$ cat src/rtl/npu_pkg.sv
// Shared NPU definitions: default array geometry and the operand-feeder FSM state type.
package npu_pkg;

  localparam int DEF_DATA_WIDTH = 16;
  localparam int DEF_N          = 4;
  localparam int DEF_K_MAX      = 255;

  typedef enum logic [1:0] {
    ST_IDLE   = 2'd0,
    ST_STREAM = 2'd1,
    ST_FLUSH  = 2'd2,
    ST_DONE   = 2'd3
  } feeder_state_t;

endpackage

$ cat src/rtl/skew_delay_line.sv
// Fixed-depth shift register carrying {valid, data}; the per-lane building block of the skew.
module skew_delay_line #(
  parameter int WIDTH = 16,
  parameter int DEPTH = 1
) (
  input  logic           clk,
  input  logic           rst,
  input  logic [WIDTH:0] din,
  output logic [WIDTH:0] dout
);

  logic [WIDTH:0] stage [DEPTH];

  // Shift one stage per cycle; every stage clears on reset so no stale beat leaks out.
  always_ff @(posedge clk or posedge rst) begin
    if (rst) begin
      // NOTE: this is a short shift chain, not a RAM, so every entry is reset; an aborted tile must not reappear.
      for (int k = 0; k < DEPTH; k++) stage[k] <= '0;
    end else begin
      stage[0] <= din;
      for (int k = 1; k < DEPTH; k++) stage[k] <= stage[k-1];
    end
  end

  assign dout = stage[DEPTH-1];

endmodule

$ cat src/rtl/skew_feeder.sv
// Systolic-array operand feeder: accepts A/B vectors per beat and skews lane i by i+1 cycles.
module skew_feeder
  import npu_pkg::*;
#(
  parameter int DATA_WIDTH = DEF_DATA_WIDTH,
  parameter int N          = DEF_N,
  parameter int K_MAX      = DEF_K_MAX
) (
  input  logic                         clk,
  input  logic                         rst,
  input  logic                         in_valid,
  output logic                         in_ready,
  input  logic [N*DATA_WIDTH-1:0]      in_a,
  input  logic [N*DATA_WIDTH-1:0]      in_b,
  input  logic                         in_last,
  output logic [N*DATA_WIDTH-1:0]      a_row,
  output logic [N*DATA_WIDTH-1:0]      b_col,
  output logic [N-1:0]                 lane_valid,
  output logic                         busy,
  output logic                         done,
  output logic [$clog2(K_MAX+1)-1:0]   beat_count,
  output logic                         overflow
);

  localparam int BW = $clog2(K_MAX + 1);
  localparam int CW = (N > 1) ? $clog2(N) : 1;
  localparam logic [CW-1:0] FLUSH_LOAD = CW'(N - 1);
  localparam logic [BW-1:0] COUNT_MAX  = BW'(K_MAX);

  feeder_state_t state, state_nxt;
  logic [CW-1:0] flush_cnt;
  logic          accept;

  assign in_ready = (state == ST_IDLE) || (state == ST_STREAM);
  assign accept   = in_valid && in_ready;
  assign busy     = (state != ST_IDLE);
  assign done     = (state == ST_DONE);

  // Next-state logic: FLUSH lasts N cycles so the deepest lane drains before done.
  always_comb begin
    // NOTE: default first so every path assigns state_nxt and no latch is inferred.
    state_nxt = state;
    unique case (state)
      ST_IDLE:   if (accept) state_nxt = in_last ? ST_FLUSH : ST_STREAM;
      ST_STREAM: if (accept && in_last) state_nxt = ST_FLUSH;
      ST_FLUSH:  if (flush_cnt == '0) state_nxt = ST_DONE;
      ST_DONE:   state_nxt = ST_IDLE;
      default:   state_nxt = ST_IDLE;
    endcase
  end

  // State register and flush down-counter (loaded with N-1 on FLUSH entry).
  always_ff @(posedge clk or posedge rst) begin
    if (rst) begin
      state     <= ST_IDLE;
      flush_cnt <= '0;
    end else begin
      // NOTE: non-blocking so every register samples pre-edge values regardless of statement order.
      state <= state_nxt;
      if (state != ST_FLUSH && state_nxt == ST_FLUSH) flush_cnt <= FLUSH_LOAD;
      else if (state == ST_FLUSH)                     flush_cnt <= flush_cnt - CW'(1);
    end
  end

  // Beat counter and sticky overflow; both restart on the first beat of a new tile.
  always_ff @(posedge clk or posedge rst) begin
    if (rst) begin
      beat_count <= '0;
      overflow   <= 1'b0;
    end else if (accept) begin
      if (state == ST_IDLE) begin
        beat_count <= BW'(1);
        overflow   <= 1'b0;
      end else if (beat_count == COUNT_MAX) begin
        overflow   <= 1'b1;
      end else begin
        beat_count <= beat_count + BW'(1);
      end
    end
  end

  // One delay line per lane per operand; lane i is i+1 registers deep, bubbles enter as zeros.
  for (genvar i = 0; i < N; i++) begin : g_lane
    logic [DATA_WIDTH:0] a_in, b_in, a_out, b_out;

    assign a_in = accept ? {1'b1, in_a[i*DATA_WIDTH +: DATA_WIDTH]} : '0;
    assign b_in = accept ? {1'b1, in_b[i*DATA_WIDTH +: DATA_WIDTH]} : '0;

    skew_delay_line #(.WIDTH(DATA_WIDTH), .DEPTH(i + 1)) u_dl_a (
      .clk  (clk),
      .rst  (rst),
      .din  (a_in),
      .dout (a_out)
    );

    skew_delay_line #(.WIDTH(DATA_WIDTH), .DEPTH(i + 1)) u_dl_b (
      .clk  (clk),
      .rst  (rst),
      .din  (b_in),
      .dout (b_out)
    );

    assign a_row[i*DATA_WIDTH +: DATA_WIDTH] = a_out[DATA_WIDTH-1:0];
    assign b_col[i*DATA_WIDTH +: DATA_WIDTH] = b_out[DATA_WIDTH-1:0];
    assign lane_valid[i] = a_out[DATA_WIDTH] & b_out[DATA_WIDTH];
  end

endmodule

$ cat config.mk
export PLATFORM = asap7
export DESIGN_NAME = skew_feeder
export DESIGN_NICKNAME = d
export VERILOG_FILES = /design/src/rtl/npu_pkg.sv /design/src/rtl/skew_delay_line.sv /design/src/rtl/skew_feeder.sv
export SDC_FILE = /design/constraint.sdc
export NUM_CORES = 1
export LEC_CHECK = 0
export ABC_AREA = 1
export ABC_CLOCK_PERIOD_IN_PS = 2610
export BUFFER_PORTS_ARGS = -buffer_cell BUFx2_ASAP7_75t_R
export CORE_MARGIN = 1
export CORE_UTILIZATION = 49
export CORNER = TC
export CTS_CLUSTER_DIAMETER = 5
export DETAILED_ROUTE_END_ITERATION = 8
export PLACE_DENSITY = 0.81
export SYNTH_ARGS = -nofsm -noshare
export SYNTH_HDL_FRONTEND = slang
export SYNTH_SLANG_ARGS = --single-unit
$ cat constraint.sdc
# times in ps, capacitances in fF
create_clock -name clk -period 2610 [get_ports clk]
set_clock_uncertainty 15 [all_clocks]
set_input_delay 391.5 -clock clk [delete_from_list [all_inputs] [get_ports clk]]
set_output_delay 391.5 -clock clk [all_outputs]
set_load 1 [all_outputs]
$ cat asap7_excerpts/config.mk
# Excerpt of asap7/config.mk
# The design's config.mk overrides what is set with ?=.
export DONT_USE_CELLS          = *x1p*_ASAP7* *xp*_ASAP7*
export DONT_USE_CELLS          += SDF* ICG*
export IO_PLACER_H             ?= M4
export IO_PLACER_V             ?= M5
export PLACE_DENSITY ?= 0.60
export MIN_ROUTING_LAYER       ?= M2
export MIN_CLK_ROUTING_LAYER   ?= M4
export MAX_ROUTING_LAYER       ?= M7
$ cat asap7_excerpts/tech.lef
# Excerpt of asap7/lef/asap7_tech_1x_201209.lef
LAYER M2
  TYPE ROUTING ;
  DIRECTION HORIZONTAL ;
  WIDTH 0.018 ;
  PITCH 0.045 0.036 ;
END M2
LAYER M3
  TYPE ROUTING ;
  DIRECTION VERTICAL ;
  PITCH 0.036 ;
  WIDTH 0.018 ;
END M3
LAYER M4
  TYPE ROUTING ;
  DIRECTION HORIZONTAL ;
  PITCH 0.048 ;
  WIDTH 0.024 ;
END M4
LAYER M5
  TYPE ROUTING ;
  DIRECTION VERTICAL ;
  PITCH 0.048 ;
  WIDTH 0.024 ;
END M5
LAYER M6
  TYPE ROUTING ;
  DIRECTION HORIZONTAL ;
  PITCH 0.064 ;
  WIDTH 0.032 ;
END M6
LAYER M7
  TYPE ROUTING ;
  DIRECTION VERTICAL ;
  PITCH 0.064 ;
  WIDTH 0.032 ;
  TYPE ROUTING ;
  DIRECTION VERTICAL ;
END M7
# Excerpt of asap7/lef/asap7sc7p5t_28_R_1x_220121a.lef
SITE asap7sc7p5t
  CLASS CORE ;
  SIZE 0.054 BY 0.270 ;
END asap7sc7p5t
$ cat asap7_excerpts/setRC.tcl
# Excerpt of asap7/setRC.tcl
# kohm/um and fF/um, for estimates until the routed wires are extracted.
set_layer_rc -layer M2 -resistance 4.62311E-02 -capacitance 1.84542E-01
set_layer_rc -layer M3 -resistance 3.63251E-02 -capacitance 1.53955E-01
set_layer_rc -layer M4 -resistance 2.03083E-02 -capacitance 1.89434E-01
set_layer_rc -layer M5 -resistance 1.93005E-02 -capacitance 1.71593E-01
set_layer_rc -layer M6 -resistance 1.18619E-02 -capacitance 1.76146E-01
set_layer_rc -layer M7 -resistance 1.25311E-02 -capacitance 1.47030E-01
set_wire_rc -signal -resistance 3.23151E-02 -capacitance 1.73323E-01
set_wire_rc -clock -resistance 5.13971E-02 -capacitance 1.44549E-01
$ cat asap7_excerpts/cells.lib
/* Parts of the Liberty data used for synthesis and timing (excerpt, values as in the source). It
   holds, for a selection of cell families, the type with the most total area after synthesis (run
   1). Some cells of the worst setup path after synthesis (run 1) are included. Some of that path's
   arcs have their delay table, with only the index points near the path's slews and loads. Where
   several tables fit an arc's edges, the slowest sets its delay; tables that set no delay on this
   path are left out. All files have the units and conditions of the first. Other cells, attributes
   and tables are omitted. */
/* asap7/lib/NLDM/asap7sc7p5t_AO_RVT_TT_nldm_211120.lib.gz */
library (asap7sc7p5t_AO_RVT_TT_nldm_211120) {
  delay_model : table_lookup;
  capacitive_load_unit (1,ff);
  leakage_power_unit : "1pW";
  time_unit : "1ps";
  voltage_unit : "1V";
  input_threshold_pct_fall : 50;
  input_threshold_pct_rise : 50;
  nom_temperature : 25;
  nom_voltage : 0.7;
  output_threshold_pct_fall : 50;
  output_threshold_pct_rise : 50;
  slew_lower_threshold_pct_fall : 10;
  slew_lower_threshold_pct_rise : 10;
  slew_upper_threshold_pct_fall : 90;
  slew_upper_threshold_pct_rise : 90;
  operating_conditions (PVT_0P7V_25C) {
    process : 1;
    temperature : 25;
    voltage : 0.7;
  }
  lu_table_template (delay_template_7x7_x1) {
    variable_1 : input_net_transition;
    variable_2 : total_output_net_capacitance;
  }
  cell (AO21x1_ASAP7_75t_R) {
    area : 0.08748;
    pin (Y) {
      direction : output;
      function : "(A1 * A2) + (B)";
      timing () {
        related_pin : "B";
        timing_sense : positive_unate;
        timing_type : combinational;
        when : "(!A1 * A2)";
        cell_fall (delay_template_7x7_x1) {
          index_1 ("5, 10, 20");
          index_2 ("0.72, 1.44");
          values ( \
            "20.81, 23.8612", \
            "22.0584, 25.1099", \
            "24.6174, 27.6486" \
          );
        }
      }
    }
    pin (A1) {
      direction : input;
      capacitance : 0.556025;
    }
    pin (A2) {
      direction : input;
      capacitance : 0.57002;
    }
    pin (B) {
      direction : input;
      capacitance : 0.570737;
    }
  }
}
/* asap7/lib/NLDM/asap7sc7p5t_INVBUF_RVT_TT_nldm_220122.lib.gz */
library (asap7sc7p5t_INVBUF_RVT_TT_nldm_211120) {
  lu_table_template (delay_template_7x7_x1) {
    variable_1 : input_net_transition;
    variable_2 : total_output_net_capacitance;
  }
  cell (BUFx12f_ASAP7_75t_R) {
    area : 0.26244;
    pin (Y) {
      direction : output;
      function : "A";
      timing () {
        related_pin : "A";
        timing_sense : positive_unate;
        timing_type : combinational;
        cell_rise (delay_template_7x7_x1) {
          index_1 ("10, 20");
          index_2 ("5.76, 11.52, 23.04");
          values ( \
            "16.961, 19.547, 24.0485", \
            "20.194, 22.7676, 27.2723" \
          );
        }
      }
    }
    pin (A) {
      direction : input;
      capacitance : 2.34288;
    }
  }
  cell (BUFx2_ASAP7_75t_R) {
    area : 0.0729;
    leakage_power () {
      value : 136.426;
    }
    pin (Y) {
      direction : output;
      function : "A";
    }
    pin (A) {
      direction : input;
      capacitance : 0.534279;
    }
  }
  cell (BUFx6f_ASAP7_75t_R) {
    area : 0.1458;
    pin (Y) {
      direction : output;
      function : "A";
      timing () {
        related_pin : "A";
        timing_sense : positive_unate;
        timing_type : combinational;
        cell_rise (delay_template_7x7_x1) {
          index_1 ("5, 10");
          index_2 ("2.88, 5.76, 11.52");
          values ( \
            "14.6889, 17.1104, 21.3629", \
            "16.4199, 18.8364, 23.095" \
          );
        }
        cell_fall (delay_template_7x7_x1) {
          index_1 ("5, 10, 20");
          index_2 ("2.88, 5.76, 11.52");
          values ( \
            "15.8558, 18.1043, 21.8641", \
            "17.6858, 19.9362, 23.7036", \
            "21.2604, 23.4789, 27.2467" \
          );
        }
      }
    }
    pin (A) {
      direction : input;
      capacitance : 1.20287;
    }
  }
  cell (INVx1_ASAP7_75t_R) {
    area : 0.04374;
    leakage_power () {
      value : 51.1588;
    }
    pin (Y) {
      direction : output;
      function : "!A";
    }
    pin (A) {
      direction : input;
      capacitance : 0.619928;
    }
  }
  cell (INVx6_ASAP7_75t_R) {
    area : 0.11664;
    pin (Y) {
      direction : output;
      function : "!A";
      timing () {
        related_pin : "A";
        timing_sense : negative_unate;
        timing_type : combinational;
        cell_fall (delay_template_7x7_x1) {
          index_1 ("10, 20");
          index_2 ("5.76, 11.52");
          values ( \
            "8.46173, 11.5982", \
            "11.0052, 15.1071" \
          );
        }
      }
    }
    pin (A) {
      direction : input;
      capacitance : 3.48244;
    }
  }
}
/* asap7/lib/NLDM/asap7sc7p5t_OA_RVT_TT_nldm_211120.lib.gz */
library (asap7sc7p5t_OA_RVT_TT_nldm_211120) {
  lu_table_template (delay_template_7x7_x1) {
    variable_1 : input_net_transition;
    variable_2 : total_output_net_capacitance;
  }
  cell (OAI21x1_ASAP7_75t_R) {
    area : 0.11664;
    pin (Y) {
      direction : output;
      function : "(!A1 * !A2) + (!B)";
      timing () {
        related_pin : "A1";
        timing_sense : negative_unate;
        timing_type : combinational;
        cell_rise (delay_template_7x7_x1) {
          index_1 ("10, 20");
          index_2 ("0.72, 1.44");
          values ( \
            "11.8486, 14.727", \
            "14.9952, 18.023" \
          );
        }
      }
    }
    pin (A1) {
      direction : input;
      capacitance : 1.1124;
    }
    pin (A2) {
      direction : input;
      capacitance : 0.952497;
    }
    pin (B) {
      direction : input;
      capacitance : 1.25069;
    }
  }
}
/* asap7/lib/NLDM/asap7sc7p5t_SEQ_RVT_TT_nldm_220123.lib */
library (asap7sc7p5t_SEQ_RVT_TT_nldm_220123) {
  cell (DFFASRHQNx1_ASAP7_75t_R) {
    area : 0.37908;
    leakage_power () {
      value : 288.555;
    }
    pin (QN) {
      direction : output;
      function : "IQN";
    }
    pin (CLK) {
      direction : input;
      capacitance : 0.462899;
    }
    pin (D) {
      direction : input;
      capacitance : 0.561679;
    }
    pin (RESETN) {
      direction : input;
      capacitance : 0.73979;
    }
    pin (SETN) {
      direction : input;
      capacitance : 1.07945;
    }
    ff (IQN,IQNN) {
      clear : "!SETN";
      clocked_on : "CLK";
      next_state : "!D";
      preset : "!RESETN";
    }
  }
}
/* asap7/lib/NLDM/asap7sc7p5t_SIMPLE_RVT_TT_nldm_211120.lib.gz */
library (asap7sc7p5t_SIMPLE_RVT_TT_nldm_211120) {
  lu_table_template (delay_template_7x7_x1) {
    variable_1 : input_net_transition;
    variable_2 : total_output_net_capacitance;
  }
  cell (AND2x4_ASAP7_75t_R) {
    area : 0.1458;
    pin (Y) {
      direction : output;
      function : "(A * B)";
      timing () {
        related_pin : "B";
        timing_sense : positive_unate;
        timing_type : combinational;
        cell_rise (delay_template_7x7_x1) {
          index_1 ("10, 20");
          index_2 ("2.88, 5.76");
          values ( \
            "20.1789, 23.7591", \
            "23.3771, 26.9482" \
          );
        }
      }
    }
    pin (A) {
      direction : input;
      capacitance : 1.02282;
    }
    pin (B) {
      direction : input;
      capacitance : 0.986417;
    }
  }
  cell (AND3x1_ASAP7_75t_R) {
    area : 0.08748;
    leakage_power () {
      value : 100.76;
    }
    pin (Y) {
      direction : output;
      function : "(A * B * C)";
    }
    pin (A) {
      direction : input;
      capacitance : 0.589755;
    }
    pin (B) {
      direction : input;
      capacitance : 0.553015;
    }
    pin (C) {
      direction : input;
      capacitance : 0.55229;
    }
  }
}
* Word-level counts from Yosys, hierarchy flattened
Index checks and enable logic that the tools add are counted.
** Storage, ports and cells
- Register bits :: 353
- Bits of input ports :: 132
- Output and inout bits :: 144
- Word-level logic and storage cells :: 67
** Operators by class
- Add/sub/neg operators :: 2
- Eq/ne operators :: 7
- Muxes and demuxes :: 19
- Bitwise operators :: 4
- Reductions and logical operators :: 11
** Operators by type and width (number)
- 2-to-1 mux 17 bit :: 8
- 2-to-1 mux 8 bit :: 2
- 2-to-1 mux 2 bit :: 6
- adder 8 x 1 -> 8 bit, second input constant :: 1
- == test 8 bit, second input constant :: 1
- one-hot mux 2 bit (4 select lines) :: 1
- == test 2 bit, second input constant :: 3
- nonzero test 2 bit :: 3
- AND 1 bit :: 4
- logical NOT 2 bit :: 2
- != test 2 bit, second input constant :: 2
- AND reduction 2 bit :: 2
- logical AND 1 bit :: 3
- == test 2 x 1 -> 1 bit, second input constant :: 1
- 2-to-1 mux 1 bit :: 2
- subtractor 2 x 1 -> 2 bit, second input constant :: 1
- logical OR 1 bit :: 1

* Depth between registers and ports, before layout
Gate-level depths: netlist (run 1).
- Word-level depth :: 9
- Mapped depth :: 7
- Mapped depth without buffers :: 6

* Modules after synthesis
A second synthesis (run 1) with hierarchy kept.
** Unflattened totals
- Cells, all modules :: 1058
- Area total of the unflattened synthesis :: 188.519 µm²
** By module, submodules not included
- skew_delay_line at g_lane[3].u_dl_a ... :: times used 2, cells an instance 155, area each 32.091 µm², seq. area each 25.777 µm²
- skew_delay_line at g_lane[2].u_dl_a ... :: times used 2, cells an instance 121, area each 24.407 µm², seq. area each 19.333 µm²
- skew_delay_line at g_lane[1].u_dl_a ... :: times used 2, cells an instance 87, area each 16.723 µm², seq. area each 12.889 µm²
- skew_feeder :: times used 1, cells an instance 260, area each 26.477 µm², seq. area each 4.928 µm²
- skew_delay_line at g_lane[0].u_dl_a ... :: times used 2, cells an instance 36, area each 7.800 µm², seq. area each 6.444 µm²

* Worst setup path before layout (run 1)
No wires, ideal clock.
- Path kind :: input port to flip-flop
- Start :: input port in_valid
- End :: register beat_count[0]
- Setup time :: 23.6 ps
- Arrival time :: 511.7 ps
- Data required time :: 2571.4 ps
- Slack :: 2059.6 ps
- Stages :: 7
- Buffers on the path :: 3
- Cell sequence :: BUFx6f -> AND2x4 -> BUFx12f -> INVx6 -> AO21x1 -> BUFx6f -> OAI21x1
** Between the ends
- Word-level cells in the longest chain between the ends :: 2
** Ends and longest elaborated chain
- start: declaration :: line skew_feeder.sv:11 : input logic in_valid,
- logical AND 1 bit :: line skew_feeder.sv:35 : assign accept = in_valid && in_ready;
- net accept :: line skew_feeder.sv:32 : logic accept;
- AND reduction 2 bit (no source line)
- end signal: assignment :: line skew_feeder.sv:77 : beat_count <= beat_count + BW'(1);
- end: declaration :: line skew_feeder.sv:21 : output logic [$clog2(K_MAX+1)-1:0] beat_count,
The timed path passes the listed nets, and every way through them passes these cells.
A chain may end at the register's enable or synchronous reset.

* Worst setup path after layout (run 1)
- Start :: register state[1]
- End :: output port busy
** Between the ends
- Word-level cells in the longest chain between the ends :: 1
** Ends and longest elaborated chain
- start: declaration :: line skew_feeder.sv:30 : feeder_state_t state, state_nxt;
- start signal: assignment :: line skew_feeder.sv:59 : state <= state_nxt;
- nonzero test 2 bit :: line skew_feeder.sv:36 : assign busy = (state != ST_IDLE);
- end: declaration :: line skew_feeder.sv:19 : output logic busy,
Every way passes these cells.

* The excerpt's cells in the synthesized netlist (run 1)
** Instances and area
- DFFASRHQNx1 :: number 337, area of all instances 127.750 µm²
- INVx1 :: number 338, area of all instances 14.784 µm²
- AND3x1 :: number 129, area of all instances 11.285 µm²
- BUFx2 :: number 128, area of all instances 9.331 µm²
- OAI21x1 :: number 16, area of all instances 1.866 µm²
- AO21x1 :: number 6, area of all instances 0.525 µm²
- BUFx6f :: number 3, area of all instances 0.437 µm²
- AND2x4 :: number 2, area of all instances 0.292 µm²
- BUFx12f :: number 1, area of all instances 0.262 µm²
- INVx6 :: number 1, area of all instances 0.117 µm²
- types not in the excerpt (11) :: number 45, area of all instances 4.272 µm²
- total :: number 1006, area of all instances 170.921 µm²

* Cell delays on the worst setup path before layout (run 1)
No wires, ideal clock.
** Launch
- Path kind :: input port to flip-flop
- Arrival at the input port :: 391.5 ps
** Arcs
- BUFx6f :: pins A -> Y, edges rise -> rise, input transition 0.0 ps, fanout 7, load 4.76 fF, arc delay 14.5 ps
- AND2x4 :: pins B -> Y, edges rise -> rise, input transition 11.3 ps, fanout 1, load 2.34 fF, arc delay 19.9 ps
- BUFx12f :: pins A -> Y, edges rise -> rise, input transition 10.5 ps, fanout 7, load 8.22 fF, arc delay 18.2 ps
- INVx6 :: pins A -> Y, edges rise -> fall, input transition 11.3 ps, fanout 8, load 8.57 fF, arc delay 10.4 ps
- AO21x1 :: pins B -> Y, edges fall -> fall, input transition 12.5 ps, fanout 1, load 1.20 fF, arc delay 24.7 ps
- BUFx6f :: pins A -> Y, edges fall -> fall, input transition 13.2 ps, fanout 5, load 5.49 fF, arc delay 20.9 ps
- OAI21x1 :: pins A1 -> Y, edges fall -> rise, input transition 11.0 ps, fanout 1, load 0.56 fF, arc delay 11.5 ps
** At the end point
- Arrival time :: 511.7 ps
- Data required time :: 2571.4 ps
- Slack :: 2059.6 ps

==> flow_summary_export.csv, run 1 <==
group,metric,value,unit
clock_tree,clk_pin_slew,16,ps
global_routing,track_usage,0.07979,
routing,wl_m4,424,um
clock_tree,post-cts-setup-buffer-count,0,
synth,syn-cell-area,170.9,um^2
timing,worst_slew_pin_slew,393.9,ps
global_routing,grt_pass1_vias,9225,
pwr,p_sw_frac,0.2944,
clock_tree,insertion_delay,98,ps
final_layout,nNetsFinal,1667,
routing,drc_errors,0,
critical_path,cp_slowest_cell,"DFFASRHQNx1",
critical_path,cp.arrival,319,ps
timing,rsz0062_at_grt,"false",
worst_hold_path,hold_class,"register to register",
global_routing,grt_max_degree,188,
pwr,p_leak,119.8,nW
routing,avgViaCountPerCell,5.402,
critical_path,cp.required,2204,ps
floorplan,die_h,20.68,um
floorplan,die_w,20.68,um
floorplan,rows,68,
placement,portBuffers,275,
floorplan,start_util,0.4997,
pwr,p_comb_frac,0.195,
synth,yosysSeqAreaShare,0.7474,
final_layout,diodes,0,
final_layout,drive_above_1_share,0.2399,
clock_tree,cts_resized,0,
clock_tree,htreeDepth,2,
pwr,power_per_cell_area,1718,nW/um^2
critical_path,cpPeakStageDelay,64,ps
routing,first_iter_violations,175,
clock_tree,cts_root_buf,"BUFx4",
routing,via_count,9199,
timing,clock.fmax,1.378,GHz
routing,firstDrtPassIters,4,
routing,wl_m2,767,um
job,cap_violations,0,
global_routing,grt-ovfl-total,0,
timing,relSlewSlack,-0.2308,
routing,wl_per_cell,1.622,um
critical_path,crit_fanout,55,
synth,synth_warnings,1,
floorplan,core_area,342.0,um^2
pwr,p_switching,107.7,uW
outcome,violations,"max-slew violations",
final_layout,areaGrowthSynthToFinish,24.58,%
timing,setup-tns-final,0,ps
pwr,ir_worst_vdd,0.0005173,V
critical_path,cp_cell_sequence,"BUFx3 -> AND2x4 -> INVx2 -> BUFx2",
synth,ys_ff_latch,337,
clock_tree,cts_hold_buf,0,
synth,synth_area_per_cell,0.1699,um^2
pwr,internal-power,258.0,uW
routing,dr_wl_m3,1368,um
outcome,status,"complete, but fails checks",
placement,place.gp.congestion,0.5540,
global_routing,grt_pass1_wl,4435,um
final_layout,most-common-layout-cells,"INVx1, DFFASRHQNx1, TIEHIx1",
pwr,seq_power_share,0.421,
critical_path,critPathLaunchType,"register",
floorplan,dieArea,427.5,um^2
floorplan,io_pins,276,
routing,routed_wl,2763,um
timing,finalHoldViolCount,0,
critical_path,worstSetupPathType,"register to output port",
critical_path,end_kind,"output port",
timing,drv_slew,74,
timing,setup_viol,0,
timing,hold_ws,24.07,ps
routing,ant_nets,0,
clock_tree,numCtsBuffers,43,
timing,finalCritPeriodShare,0.2780,
placement,dpl.hpwl,2015,um
synth,synthDistinctLibCells,21,
clock_tree,cts_tree,"built",
pwr,clkPwrFrac,0.384,
clock_tree,cts_buffer_depth,3,
timing,period_minus_slack,725.6,ps
clock_tree,cts.sinks,337,
synth,synthCells,1006,
metal layers:
metal	vias to the layer above	share of wire	GRT usage
M3	608	0.50	0.1636
M7	-	0	0
M4	204	0.15	0.04506
M1	3455	-	-
M6	0	0	0
M2	4932	0.28	0.1517
M5	0	0.073	0.03516
power groups by stage:
stage	clock (mW)	combinational (mW)	sequential, mW
after global placement	0	0.0700	0.156
after floorplan	0	0.0595	0.156
after CTS	0.142	0.0717	0.154
after global routing	0.147	0.0761	0.155
final	0.140	0.0713	0.154
after detailed placement	0	0.0715	0.157
synthesized netlist by cell type (all sizes together):
master | count | area [um^2]
OAI21 | 16 | 1.866
OA21 | 3 | 0.3062
AND3 | 129 | 11.28
AOI21 | 4 | 0.4666
INV | 342 | 15.08
TIEHI | 1 | 0.04374
NOR3 | 1 | 0.1604
NAND2 | 8 | 0.7582
NOR2 | 18 | 1.750
AO21 | 6 | 0.5249
DFFASRHQN | 337 | 127.7
OR3 | 2 | 0.1750
AND2 | 7 | 0.7290
BUF | 132 | 10.03
worst max-delay path: cells and delay by family (launching register included):
| kind | cells | cell delay (ps) |
|---|---|---|
| buf+inv | 3 | 103 |
| simple gates | 1 | 49 |
| flops | 1 | 64 |
flip-flops by register name, summed over array words and instances (netlist names):
register             count
g_lane.u_dl_a.stage     96
g_lane.u_dl_b.stage     96
g_lane.u_dl_a.dout      68
g_lane.u_dl_b.dout      64
beat_count               8
flush_cnt                2
state                    2
overflow                 1
final cells by class:
cell class                      instances  area [um^2]
Tap cell                              136        3.966
Multi-Input combinational cell        194        18.02
Fill cell                            1588        129.1
Clock buffer                           66        11.21
Timing Repair Buffer                  280        20.67
Inverter                              342        15.12
Tie cell                              337        14.74
Clock inverter                         11        1.443
Sequential cell                       337        127.8
final timing paths:
kind	start	end	slack, ps	cells after the start
worst max-delay path	state[1]$_DFF_PP0_	busy	1884	4
worst min-delay path	g_lane[3].u_dl_b.stage[31]$_DFF_PP0_	g_lane[3].u_dl_b.dout[14]$_DFF_PP0_	24	1
worst max register to register	state[1]$_DFF_PP0_	flush_cnt[1]$_DFFE_PP0P_	2318	5
worst min register to register	g_lane[3].u_dl_b.stage[31]$_DFF_PP0_	g_lane[3].u_dl_b.dout[14]$_DFF_PP0_	24	1
max in group asynchronous	rst	g_lane[1].u_dl_a.dout[4]$_DFF_PP0_	2030	3
min in group asynchronous	rst	g_lane[2].u_dl_b.dout[9]$_DFF_PP0_	315	2
logic make-up (layout without fill, tap and decap cells):
family / after synthesis / in the layout / share of synthesized area
flops: 337 / 337 / 0.7474
buf+inv: 474 / 699 / 0.1469
compound gates: 29 / 29 / 0.01851
other cells: 1 / 337 / 0.0002559
simple gates: 165 / 165 / 0.08692
through the flow:
step / total power, mW / cell area [um^2] / setup WS [ps] / utilization / std cells
after floorplan: 0.2160 / 185.6 / 1268 / - / 1342
after global placement: 0.2263 / 200.3 / 1948 / 0.5855 / 1626
after detailed placement: 0.2283 / 200.3 / 1946 / 0.5855 / 1626
after CTS: 0.3680 / 212.9 / 1879 / 0.6225 / 1703
after global routing: 0.3782 / 212.9 / 1866 / 0.6225 / 1703
final: 0.3658 / 212.9 / 1884 / 0.6225 / 1703
(Power assumes the default switching activity.)
==> run 2, diff against run 1 <==
ABC_CLOCK_PERIOD_IN_PS = 710   (was 2610)
clock period = 710 ps   (was 2610 ps; I/O delays follow)
==> run 2 against run 1 <==
The flow now finishes without violations. Largest cell class unchanged. Clock-buffer cell count shrank 3. Global-route usage shrank 0.068 points. Critical path type unchanged. Cell count grew 0.23%. Core utilization shrank 0.16 points. Largest power group unchanged. Clock power grew to 3.4 times the previous value.
==> flow_summary_export.csv, run 2 (synthesis gave the netlist of run 1 again) <==
group,metric,value,unit
critical_path,r2r_end,"beat_count[5]$_DFFE_PP0P_",
routing,first_iter_violations,195,
clock_tree,htreeDepth,2,
worst_hold_path,hold_start,"in_a[23]",
floorplan,dieArea,427.5,um^2
global_routing,use_m2,0.1514,
floorplan,rows,68,
critical_path,reg2reg_from,"state[1]$_DFF_PP0_",
critical_path,critPathLaunchType,"register",
final_layout,diodes,0,
routing,ant_nets,0,
routing,wl_per_cell,1.602,um
critical_path,rrSetupSlack,292,ps
final_layout,final_core_util,0.6209,
timing,finalHoldViolCount,0,
pwr,clkPwrFrac,0.366,
critical_path,end_kind,"output port",
placement,place.gp.congestion,0.5558,
timing,setup_viol,0,
pwr,p_leak,119.0,nW
clock_tree,numCtsBuffers,44,
global_routing,grt_util_m3,0.1624,
final_layout,fin_area,212.4,um^2
global_routing,grt_pass1_wl,4381,um
final_layout,most-common-layout-cells,"INVx1, DFFASRHQNx1, TIEHIx1",
routing,via_count,9113,
floorplan,core_area,342.0,um^2
pwr,p_total,1.307,mW
pwr,power_per_cell_area,6154,nW/um^2
pwr,ir_worst_vdd,0.002392,V
critical_path,crit_fanout,22,
final_layout,nNetsFinal,1671,
job,cap_violations,0,
timing,clock.fmax,2.272,GHz
worst_hold_path,holdPathEnd,"g_lane[1].u_dl_a.stage[24]$_DFF_PP0_",
floorplan,start_util,0.4997,
pwr,seq_power_share,0.438,
global_routing,grt_max_degree,144,
placement,dpl.hpwl,1965,um
routing,drc_errors,0,
outcome,status,"finished clean",
routing,routed_wl,2734,um
clock_tree,cts_root_buf,"BUFx4",
routing,firstDrtPassIters,4,
floorplan,die_h,20.68,um
placement,portBuffers,275,
global_routing,track_usage,0.07911,
timing,finalCritPeriodShare,0.6200,
final_layout,drive_above_1_share,0.2419,
worst_hold_path,hold_depth,2,
critical_path,worstSetupPathType,"register to output port",
timing,setup-tns-final,0,ps
global_routing,grt_pass1_vias,8981,
clock_tree,cts_tree,"built",
pwr,p_switching,396.6,uW
critical_path,cp.required,589,ps
clock_tree,cts.sinks,337,
global_routing,busiest_layer,"M3",
worst_hold_path,hold_class,"input pin to register",
critical_path,rr_worst_depth,5,
critical_path,cp.arrival,319,ps
floorplan,die_w,20.68,um
global_routing,m4_usage,0.03954,
timing,rsz0062_at_grt,"false",
pwr,internal-power,910.3,uW
placement,dpl_cell_area,200.2,um^2
pwr,p_comb_frac,0.197,
clock_tree,clk_pin_slew,16,ps
floorplan,io_pins,276,
routing,avgViaCountPerCell,5.339,
timing,relSlewSlack,0.2385,
clock_tree,insertion_delay,98,ps
timing,drv_slew,0,
timing,period_minus_slack,440.2,ps
global_routing,grt-ovfl-total,0,
pwr,p_sw_frac,0.3034,
final_layout,fill_cells,1580,
clock_tree,post-cts-setup-buffer-count,0,
timing,worst_slew_pin_slew,243.7,ps
final_layout,areaGrowthSynthToFinish,24.25,%
clock_tree,cts_buffer_depth,3,
## run 2: cell count changes in the layout (fill, tap and decap cells not counted)
| cell | delta |
|---|---|
| INVx8 | +1 |
| INVx3 | +1 |
| INVx5 | +2 |
| INVx4 | +1 |
| CKINVDCx6p67 | +1 |
| BUFx8 | -1 |
| BUFx2 | +7 |
| CKINVDCx5p33 | -2 |
| BUFx10 | -5 |
| BUFx3 | -1 |
## run 2: worst max-delay path by stage
stage	startpoint	endpoint	slack, ps	cells past startpoint
6_report	state[1]$_DFF_PP0_	busy	270	3
5_1_grt	state[1]$_DFF_PP0_	busy	258	3
4_1_cts	state[1]$_DFF_PP0_	busy	266	3
3_5_place_dp	state[1]$_DFF_PP0_	beat_count[1]$_DFFE_PP0P_	311	5
3_3_place_gp	in_valid	state[0]$_DFF_PP0_	316	5
2_1_floorplan	rst	beat_count[0]$_DFFE_PP0P_	129	1
## run 2: layout make-up
| type | instances | area, um^2 | area share |
|---|---|---|---|
| Sequential cell | 337 | 127.8 | 0.6015 |
| Timing Repair Buffer | 283 | 21.24 | 0.1000 |
| Multi-Input combinational cell | 194 | 18.02 | 0.08486 |
| Inverter | 342 | 15.18 | 0.07147 |
| Tie cell | 337 | 14.74 | 0.06941 |
| Clock buffer | 63 | 9.871 | 0.04648 |
| Tap cell | 136 | 3.966 | 0.01867 |
| Clock inverter | 15 | 1.604 | 0.007552 |
## run 2: worst max-delay path, stage by stage (launching register included)
cell and delay (ps):
DFFASRHQNx1 122, AND2x4 55, INVx2 19, BUFx2 24
## run 2: through the flow
stage	hold slack, ps	setup slack [ps]	cells
6_report	9.417	269.8	1707
5_1_grt	0.3006	257.8	1707
4_1_cts	3.952	266.4	1703
3_5_place_dp	31.91	311.1	1625
3_3_place_gp	31.62	315.5	1625
2_1_floorplan	31.63	128.7	1342
## run 2: power by group through the flow
stage               Clock [mW]  Combinational, mW  Sequential [mW]
floorplan                    0              0.219            0.573
global placement             0              0.252            0.579
detailed placement           0              0.256            0.582
CTS                      0.484              0.257            0.572
global route             0.503              0.275            0.577
finish                   0.478              0.257            0.572
## run 2: what timing repair did
item,in CTS,in global routing
hold endpoints to repair,0,3
hold buffers,0,3
gates resized for setup,0,0
## run 2: layer usage
layer | vias to the layer above | wire [um]
M1 | 3463 | -
M2 | 4815 | 776
M3 | 608 | 1373
M4 | 227 | 364
M5 | 0 | 220
M6 | 0 | 0
M7 | - | 0
==> run 3, diff against run 2 <==
ABC_CLOCK_PERIOD_IN_PS = 380   (was 710)
PLACE_DENSITY = 0.83   (was 0.81)
clock period = 380 ps   (was 710 ps; I/O delays follow)
==> run 3 against run 2 <==
Sequential share of layout area decreased by 7.2 points. Via count grew 26%. Setup slack worse by 240 ps. Flip-flop and latch count unchanged. First-iteration DRC count up 18%. Combinational power increased by 140%. Critical endpoint is now done. Wire length is 33% higher. Critical path type unchanged. Clock-buffer cell count grew 3.
==> flow_summary_export.csv, run 3 (synthesis gave the netlist of run 1 again) <==
group,metric,value,unit
final_layout,final_cells,2102,
final_layout,fin_area,241.1,um^2
clock_tree,cts_buffer_depth,3,
placement,dpl.hpwl,2112,um
global_routing,grt-ovfl-total,0,
timing,relSlewSlack,0.05880,
global_routing,grt_pass1_vias,11165,
critical_path,worstSetupPathType,"register to output port",
routing,routed_wl,3632,um
job,cap_violations,0,
final_layout,nNetsFinal,2069,
routing,firstDrtPassIters,4,
routing,ant_nets,0,
global_routing,grt_max_degree,111,
floorplan,dieArea,427.5,um^2
floorplan,start_util,0.4997,
timing,finalCritPeriodShare,0.9261,
global_routing,track_usage,0.09885,
critical_path,cp_slowest_cell,"DFFASRHQNx1",
final_layout,most-common-layout-cells,"BUFx2, INVx1, DFFASRHQNx1, TIEHIx1, AND3x1",
placement,dpl_cell_area,201.7,um^2
routing,avgViaCountPerCell,5.455,
pwr,p_leak,150.3,nW
routing,drc_errors,0,
floorplan,rows,68,
critical_path,critPathLaunchType,"register",
routing,wl_per_cell,1.728,um
clock_tree,cts.sinks,337,
clock_tree,htreeDepth,2,
clock_tree,cts_resized,0,
outcome,status,"finished clean",
critical_path,end_kind,"output port",
clock_tree,cts_tree,"built",
placement,portBuffers,275,
floorplan,io_pins,276,
critical_path,cpPeakStageDelay,89,ps
final_layout,fill_cells,1299,
critical_path,cp.required,308,ps
routing,first_iter_violations,231,
timing,setup-tns-final,0,ps
routing,via_count,11467,
pwr,power_per_cell_area,10690,nW/um^2
timing,drv_slew,0,
final_layout,drive_above_1_share,0.3942,
timing,finalHoldViolCount,0,
critical_path,cp_cell_sequence,"BUFx3 -> NOR2x1 -> BUFx2",
worst_hold_path,hold_class,"input pin to register",
timing,setup_viol,0,
clock_tree,clk_pin_slew,14,ps
timing,period_minus_slack,351.9,ps
timing,rsz0062_at_grt,"false",
timing,worst_slew_pin_slew,301.2,ps
floorplan,die_w,20.68,um
global_routing,grt_pass1_wl,5475,um
final_layout,diodes,0,
clock_tree,cts_root_buf,"BUFx4",
floorplan,core_area,342.0,um^2
placement,placed_cells,1638,
clock_tree,numCtsBuffers,42,
critical_path,cp.arrival,280,ps
pwr,ir_worst_vdd,0.003685,V
critical_path,crit_fanout,21,
final_layout,final_common_cell,"BUFx2",
clock_tree,post-cts-setup-buffer-count,0,
floorplan,die_h,20.68,um
clock_tree,insertion_delay,98,ps
final_layout,areaGrowthSynthToFinish,41.07,%
placement,place.gp.congestion,0.5650,
timing,clock.fmax,2.841,GHz
[run 3: changes by cell type in the layout (fill, tap and decap cells not counted), sizes merged]
cell,change
BUF,+403
INV,-7
CKINVDC,-1
[run 3: where the power goes]
part           switching, mW  internal [mW]  total, mW  leakage, nW
clock network          0.373          0.519      0.892         14.5
registers             0.0720          0.993       1.06         51.8
logic                  0.335          0.285      0.620         84.0
[run 3: area by class of cell]
cell class	count	area, um^2	area share
timing repair buffer	683	50.52	0.2095
tie	337	14.74	0.06113
sequential	337	127.8	0.5298
clock buffer	66	10.32	0.04281
tap	136	3.966	0.01645
multi-input combinational	194	18.02	0.07474
clock inverter	7	0.6269	0.002600
inverter	342	15.18	0.06295
[run 3: worst paths after layout]
check | cells after the start | from | end | slack, ps
setup / recovery | 3 | state[1]$_DFF_PP0_ | done | 28
hold / removal | 3 | in_valid | g_lane[1].u_dl_a.stage[31]$_DFF_PP0_ | 7
setup reg to reg | 3 | state[1]$_DFF_PP0_ | g_lane[1].u_dl_b.stage[28]$_DFF_PP0_ | 108
hold reg to reg | 1 | g_lane[2].u_dl_a.stage[18]$_DFF_PP0_ | g_lane[2].u_dl_a.dout[1]$_DFF_PP0_ | 24
max in group asynchronous | 6 | rst | g_lane[2].u_dl_a.stage[17]$_DFF_PP0_ | 160
min in group asynchronous | 5 | rst | g_lane[3].u_dl_a.stage[22]$_DFF_PP0_ | 17
[run 3: stage by stage]
stage          power [mW]    util  hold slack [ps]  setup slack (ps)
4_1_cts             2.542  0.6951           -37.99             25.21
5_1_grt             2.653  0.7049            3.159             11.95
3_5_place_dp        1.573  0.5896            31.91             115.9
3_3_place_gp        1.560  0.5896            31.60             118.1
2_1_floorplan       1.478       -            31.63             6.385
6_report            2.577  0.7049            6.742             28.07
[run 3: per-layer routing]
| layer | global-route usage | routed length [um] | vias up |
|---|---|---|---|
| M5 | 0.04317 | 243 | 2 |
| M4 | 0.03683 | 389 | 265 |
| M2 | 0.1707 | 945 | 6094 |
| M6 | 0 | 0 | 2 |
| M3 | 0.2306 | 2048 | 848 |
| M7 | 0.001048 | 4 | - |
| M1 | - | - | 4256 |
[run 3: timing repair]
item                                   in CTS  in global routing
hold buffers                              345                 46
setup endpoints to repair                   0                  0
endpoints found under the hold margin     232                 61
[run 3: worst max-delay path, delay by kind of cell, from the launching register on]
family                 cells  cell delay [ps]
DFF                        1               89
buffers and inverters      2               75
and+or+nand+nor            1               20
